$ cat src/rtl/muldiv_sequencer.sv
// Multi-cycle multiply/divide unit holding the architectural HI/LO registers.
// A radix-2 shift-add / restoring-divide engine runs for WIDTH cycles, then one sign-fix cycle.
module muldiv_sequencer #(
  parameter int unsigned WIDTH = 32
) (
  input  logic             clk,
  input  logic             rst,
  input  logic             start,
  input  logic [1:0]       op,
  input  logic [WIDTH-1:0] a,
  input  logic [WIDTH-1:0] b,
  input  logic             flush,
  input  logic             wr_hi,
  input  logic             wr_lo,
  input  logic [WIDTH-1:0] wr_data,
  output logic             busy,
  output logic             done,
  output logic             div_by_zero,
  output logic [WIDTH-1:0] hi,
  output logic [WIDTH-1:0] lo
);

  localparam int unsigned CntW = $clog2(WIDTH);
  localparam logic [CntW-1:0] CntMax = CntW'(WIDTH - 1);

  typedef enum logic [1:0] {StIdle, StCalc, StFix, StDone} state_e;

  state_e            state_q, state_d;
  logic [CntW-1:0]   cnt_q, cnt_d;
  logic              is_div_q, is_div_d;
  logic              qneg_q, qneg_d;
  logic              rneg_q, rneg_d;
  logic              dbz_q, dbz_d;
  logic [WIDTH-1:0]  a_q, a_d;
  logic [WIDTH-1:0]  opnd_q, opnd_d;
  logic [WIDTH-1:0]  upper_q, upper_d;
  logic [WIDTH-1:0]  lower_q, lower_d;
  logic [WIDTH-1:0]  hi_q, hi_d;
  logic [WIDTH-1:0]  lo_q, lo_d;

  logic              sgn;
  logic [WIDTH-1:0]  mag_a, mag_b;
  logic [WIDTH:0]    mul_sum;
  logic [WIDTH:0]    div_shift;
  logic [WIDTH-1:0]  div_diff;
  logic              div_ge;
  logic [2*WIDTH-1:0] prod;
  logic              take;

  assign sgn   = ~op[0];
  assign mag_a = (sgn && a[WIDTH-1]) ? -a : a;
  assign mag_b = (sgn && b[WIDTH-1]) ? -b : b;

  // Multiply: accumulate into the upper half, shift the multiplier out of the lower half.
  assign mul_sum = {1'b0, upper_q} + (lower_q[0] ? {1'b0, opnd_q} : '0);

  // Divide: remainder in the upper half, dividend shifts out / quotient shifts in below.
  assign div_shift = {upper_q, lower_q[WIDTH-1]};
  assign div_ge    = div_shift >= {1'b0, opnd_q};
  assign div_diff  = div_shift[WIDTH-1:0] - opnd_q;

  assign prod = {upper_q, lower_q};
  assign take = start && !flush && (state_q == StIdle || state_q == StDone);

  always_comb begin
    state_d  = state_q;
    cnt_d    = cnt_q;
    is_div_d = is_div_q;
    qneg_d   = qneg_q;
    rneg_d   = rneg_q;
    dbz_d    = dbz_q;
    a_d      = a_q;
    opnd_d   = opnd_q;
    upper_d  = upper_q;
    lower_d  = lower_q;
    hi_d     = hi_q;
    lo_d     = lo_q;
    unique case (state_q)
      StIdle, StDone: begin
        state_d = StIdle;
        if (take) begin
          state_d  = StCalc;
          cnt_d    = '0;
          is_div_d = op[1];
          qneg_d   = sgn && (a[WIDTH-1] ^ b[WIDTH-1]);
          rneg_d   = sgn && a[WIDTH-1];
          dbz_d    = op[1] && (b == '0);
          a_d      = a;
          upper_d  = '0;
          opnd_d   = op[1] ? mag_b : mag_a;
          lower_d  = op[1] ? mag_a : mag_b;
        end else begin
          if (wr_hi) hi_d = wr_data;
          if (wr_lo) lo_d = wr_data;
        end
      end
      StCalc: begin
        if (flush) begin
          state_d = StIdle;
        end else begin
          if (is_div_q) begin
            upper_d = div_ge ? div_diff : div_shift[WIDTH-1:0];
            lower_d = {lower_q[WIDTH-2:0], div_ge};
          end else begin
            upper_d = mul_sum[WIDTH:1];
            lower_d = {mul_sum[0], lower_q[WIDTH-1:1]};
          end
          if (cnt_q == CntMax) state_d = StFix;
          else                 cnt_d   = cnt_q + CntW'(1);
        end
      end
      StFix: begin
        if (flush) begin
          state_d = StIdle;
        end else begin
          state_d = StDone;
          if (!is_div_q) begin
            {hi_d, lo_d} = qneg_q ? -prod : prod;
          end else if (dbz_q) begin
            hi_d = a_q;
            lo_d = '1;
          end else begin
            lo_d = qneg_q ? -lower_q : lower_q;
            hi_d = rneg_q ? -upper_q : upper_q;
          end
        end
      end
      default: state_d = StIdle;
    endcase
  end

  always_ff @(posedge clk or posedge rst) begin
    if (rst) begin
      state_q  <= StIdle;
      cnt_q    <= '0;
      is_div_q <= 1'b0;
      qneg_q   <= 1'b0;
      rneg_q   <= 1'b0;
      dbz_q    <= 1'b0;
      a_q      <= '0;
      opnd_q   <= '0;
      upper_q  <= '0;
      lower_q  <= '0;
      hi_q     <= '0;
      lo_q     <= '0;
    end else begin
      state_q  <= state_d;
      cnt_q    <= cnt_d;
      is_div_q <= is_div_d;
      qneg_q   <= qneg_d;
      rneg_q   <= rneg_d;
      dbz_q    <= dbz_d;
      a_q      <= a_d;
      opnd_q   <= opnd_d;
      upper_q  <= upper_d;
      lower_q  <= lower_d;
      hi_q     <= hi_d;
      lo_q     <= lo_d;
    end
  end

  assign busy        = (state_q == StCalc) || (state_q == StFix);
  assign done        = (state_q == StDone);
  assign div_by_zero = (state_q == StDone) && dbz_q;
  assign hi          = hi_q;
  assign lo          = lo_q;

endmodule

$ cat config.mk
export PLATFORM = asap7
export DESIGN_NAME = muldiv_sequencer
export DESIGN_NICKNAME = d
export VERILOG_FILES = /design/src/rtl/muldiv_sequencer.sv
export SDC_FILE = /design/constraint.sdc
export NUM_CORES = 1
export LEC_CHECK = 0
export ABC_AREA = 1
export BUFFER_PORTS_ARGS = -buffer_cell BUFx2_ASAP7_75t_R
export CORE_ASPECT_RATIO = 0.8
export CORE_MARGIN = 1.5
export CORE_UTILIZATION = 57
export CORNER = BC
export DETAILED_ROUTE_END_ITERATION = 12
export PLACE_DENSITY = 0.8
export SLEW_MARGIN = 20
export SYNTH_ARGS = -nofsm -noshare
export SYNTH_HDL_FRONTEND = slang
export SYNTH_SLANG_ARGS = --single-unit
$ cat constraint.sdc
# times in ps, capacitances in fF
create_clock -name clk -period 410 [get_ports clk]
set_input_delay 41 -clock clk [delete_from_list [all_inputs] [get_ports clk]]
set_output_delay 41 -clock clk [all_outputs]
set_load 5 [all_outputs]
==> flow_metrics.env <==
export IMPL_worst_slew_pin_slew_ps=245
export IMPL_cpPeakStageDelay_ps=73
export IMPL_area_delta_synth_final_pct=7.35
export IMPL_core_area_um2=607
export IMPL_first_global_vias=24600
export IMPL_clkSlewWorstSetupHoldPaths_ps=16
export IMPL_ys_seq_elements=203
export IMPL_cts_hold_fix_buffers=38
export IMPL_reg2reg_to="upper_q[8]"
export IMPL_finalWirelength_um=10400
export IMPL_num_vias=29300
export IMPL_grt_start_max_net_pins=92
export IMPL_finalMaxSlewViolations=0
export IMPL_async_flop_share=1.00
export IMPL_synth_top_area_share=0.218
export IMPL_final_cell_area_um2=379
export IMPL_io_pins=171
export IMPL_synth_top_area_cell="DFFASRHQNx1"
export IMPL_diodes=0
export IMPL_reg2reg_from="upper_q[2]"
export IMPL_critPathMaxFanout=19
export IMPL_routed_via_density=8.07
export IMPL_vdd_ir_drop_max_mv=10.1
export IMPL_setup_violations=0
export IMPL_rrSetupSlack_ps=56
export IMPL_hold_path_endpoint="hi[18]"
export IMPL_grt_total_usage=0.154
export IMPL_finalCriticalPeriod_ps=354
export IMPL_cp_start_kind="register"
export IMPL_critPathArrivalTime_ps=402
export IMPL_synth_most_common_cell="INVx1"
export IMPL_yosysUniqueCellTypes=42
export IMPL_htreeDepth=1
export IMPL_drtIter0Drc=896
export IMPL_worstSetupPathType="reg2reg"
export IMPL_overflow=0
export IMPL_postCtsSetupRepairBufs=0
export IMPL_synth_area_leaders="DFFASRHQNx1 (22%), NOR2x1 (9.1%), AOI21x1 (8.0%)"
export IMPL_synth_commonest_cells="INVx1 (438), NOR2x1 (368), NAND2x1 (322)"
export IMPL_holdPathStages=4
export IMPL_status="finished clean"
export IMPL_cts_tree="built"
export IMPL_finClkSkew_ps=7.04
export IMPL_die_w_um=30.8
export IMPL_dieArea_um2=778
export IMPL_portBuffers=170
export IMPL_drc=0
export IMPL_grt_setup_unrepaired="no"
export IMPL_grt_pass1_wl_um=15000
export IMPL_cts_resized_gates=0
export IMPL_layout_drive_gt1_share=0.248
export IMPL_finalSetupTns_ps=0
export IMPL_wl_per_cell_um=2.85
export IMPL_syn_avg_cell_area_um2=0.113
export IMPL_r2r_cells=13
export IMPL_root_buffer="BUFx8"
export IMPL_max_cap_violations=0
export IMPL_layout_nets=3524
export IMPL_ys_dominant_reg_cell="DFFASRHQNx1"
export IMPL_power_leakage_uw=0.219
export IMPL_cp_slowest_cell="DFFASRHQNx1"
export IMPL_dieHeight_um=25.3
export IMPL_ys_seq_area_frac=0.218
export IMPL_placed_area_um2=371
export IMPL_slew_headroom=0.233
export IMPL_finalHoldViolations=0
export IMPL_synth_area_um2=353
export IMPL_timing_final_crit_share=0.863
export IMPL_hp_class="in2reg"
export IMPL_worstPathCellList="NAND2x1, NAND2x2, INVx2, NAND2x1, OAI21x1, NAND2x2, AOI21x1, OAI21x1, NAND2x2, INVx4, NAND2x2, NOR2x1, OAI22x1"
export IMPL_hpwlAfterDp_um=8470
export IMPL_yosys_warnings=1
export IMPL_power_density_nw_per_um2=25900
export IMPL_numCtsBuffers=13
export IMPL_clock_tree_buffer_depth=3
export IMPL_cts_sinks=203
export IMPL_hp_start="wr_data[18]"
export IMPL_required_ps=458
export IMPL_crit_path_frequent_cell="NAND2x2"
export IMPL_rows=81
export IMPL_synthCells=3117
export IMPL_fmax_ghz=2.83
export IMPL_clock_latency_ps=67
export IMPL_first_pass_iters=6
export IMPL_start_util=0.581
export IMPL_place_gp_congestion=0.679
export IMPL_antenna_left=0
export IMPL_end_kind="register"
==> area by class of cell <==
type,instances,area (um2)
clock inverter,6,1.21
inverter,455,20.3
multi-input combinational,2290,242
timing repair buffer,252,19.5
fill,3345,228
tap,203,5.92
tie,203,8.88
sequential,203,77.0
clock buffer,15,4.14
==> metrics by stage <==
stage / utilization / setup WS, ps / cells / power (uW) / hold WS, ps
after floorplan: - / 110 / 3319 / 8140 / 38.3
after global placement: 0.611 / 74.3 / 3567 / 8980 / 39.3
after detailed placement: 0.611 / 69.4 / 3567 / 9020 / 39.3
after CTS: 0.624 / 67.6 / 3626 / 9640 / 0.174
after global routing: 0.624 / 49.8 / 3627 / 10000 / 1.78
final: 0.624 / 56.2 / 3627 / 9810 / 1.31
==> cells in the final DEF, fill, tap and decap left out, drive strengths merged, types with 11 or more instances in the layout <==
cell       netlist  layout
AOI22           41      41
BUF            168     267
OAI22           11      11
AO221           18      18
INV            455     459
AND3            90      90
OAI21          234     234
NAND2          335     335
OA21           180     180
XNOR2           37      37
NOR3            18      18
XOR2           135     135
AO21           289     289
AOI21          242     242
NOR2           375     375
OA22            13      13
TIEHI            1     203
NAND3           50      50
AND4            22      22
DFFASRHQN      203     203
AND2           157     157
==> worst max-delay path: cells and delay by family, from the launching register on <==
| kind | cells | cell delay, ps |
|---|---|---|
| AOI/OAI and AO/OA | 4 | 64 |
| and+or+nand+nor | 7 | 151 |
| buffers and inverters | 2 | 36 |
| DFF | 1 | 73 |
==> worst max-delay path by stage <==
stage | startpoint | endpoint | slack, ps | cells past startpoint
2_1_floorplan | lower_q[0] | upper_q[31] | 110 | 15
3_3_place_gp | upper_q[2] | upper_q[2] | 74 | 14
3_5_place_dp | upper_q[2] | upper_q[2] | 69 | 14
4_1_cts | upper_q[2] | upper_q[8] | 68 | 13
5_1_grt | upper_q[2] | upper_q[8] | 50 | 13
6_report | upper_q[2] | upper_q[8] | 56 | 13
==> routing by layer <==
metal | vias to the layer above | wire (um) | GRT usage
M1 | 10500 | - | -
M2 | 15500 | 3500 | 0.386
M4 | 211 | 2240 | 0.0861
M6 | 0 | 17 | 0.00131
M3 | 2992 | 4410 | 0.274
M7 | - | 0 | 0
M5 | 14 | 180 | 0.0144
==> sequential cells by signal (all words and copies together), names as in the netlist <==
signal and count:
qneg_q 1, hi 32, state_q 2, rneg_q 1, lo 32, opnd_q 32, dbz_q 1, a_q 32
cnt_q 5, is_div_q 1, lower_q 32, upper_q 32
==> cell families after synthesis <==
| kind of cell | after synthesis | share of synthesized area |
|---|---|---|
| adder cells (fa/ha/maj) | 7 | 0.00302 |
| XOR/XNOR | 172 | 0.0783 |
| AND/OR/NAND/NOR | 1074 | 0.285 |
| flip-flops | 203 | 0.218 |
| AO/OA/AOI/OAI | 1037 | 0.319 |
| other | 1 | 0.000124 |
| buffers and inverters | 623 | 0.0964 |
==> where the power goes <==
part           switching, uW  internal [uW]  leakage (uW)
clock                    308            299       0.00478
combinational           4330           3030         0.190
sequential               575           1270        0.0236
total                   5210           4590         0.219
No activity file was read; power rests on OpenSTA's default activity.
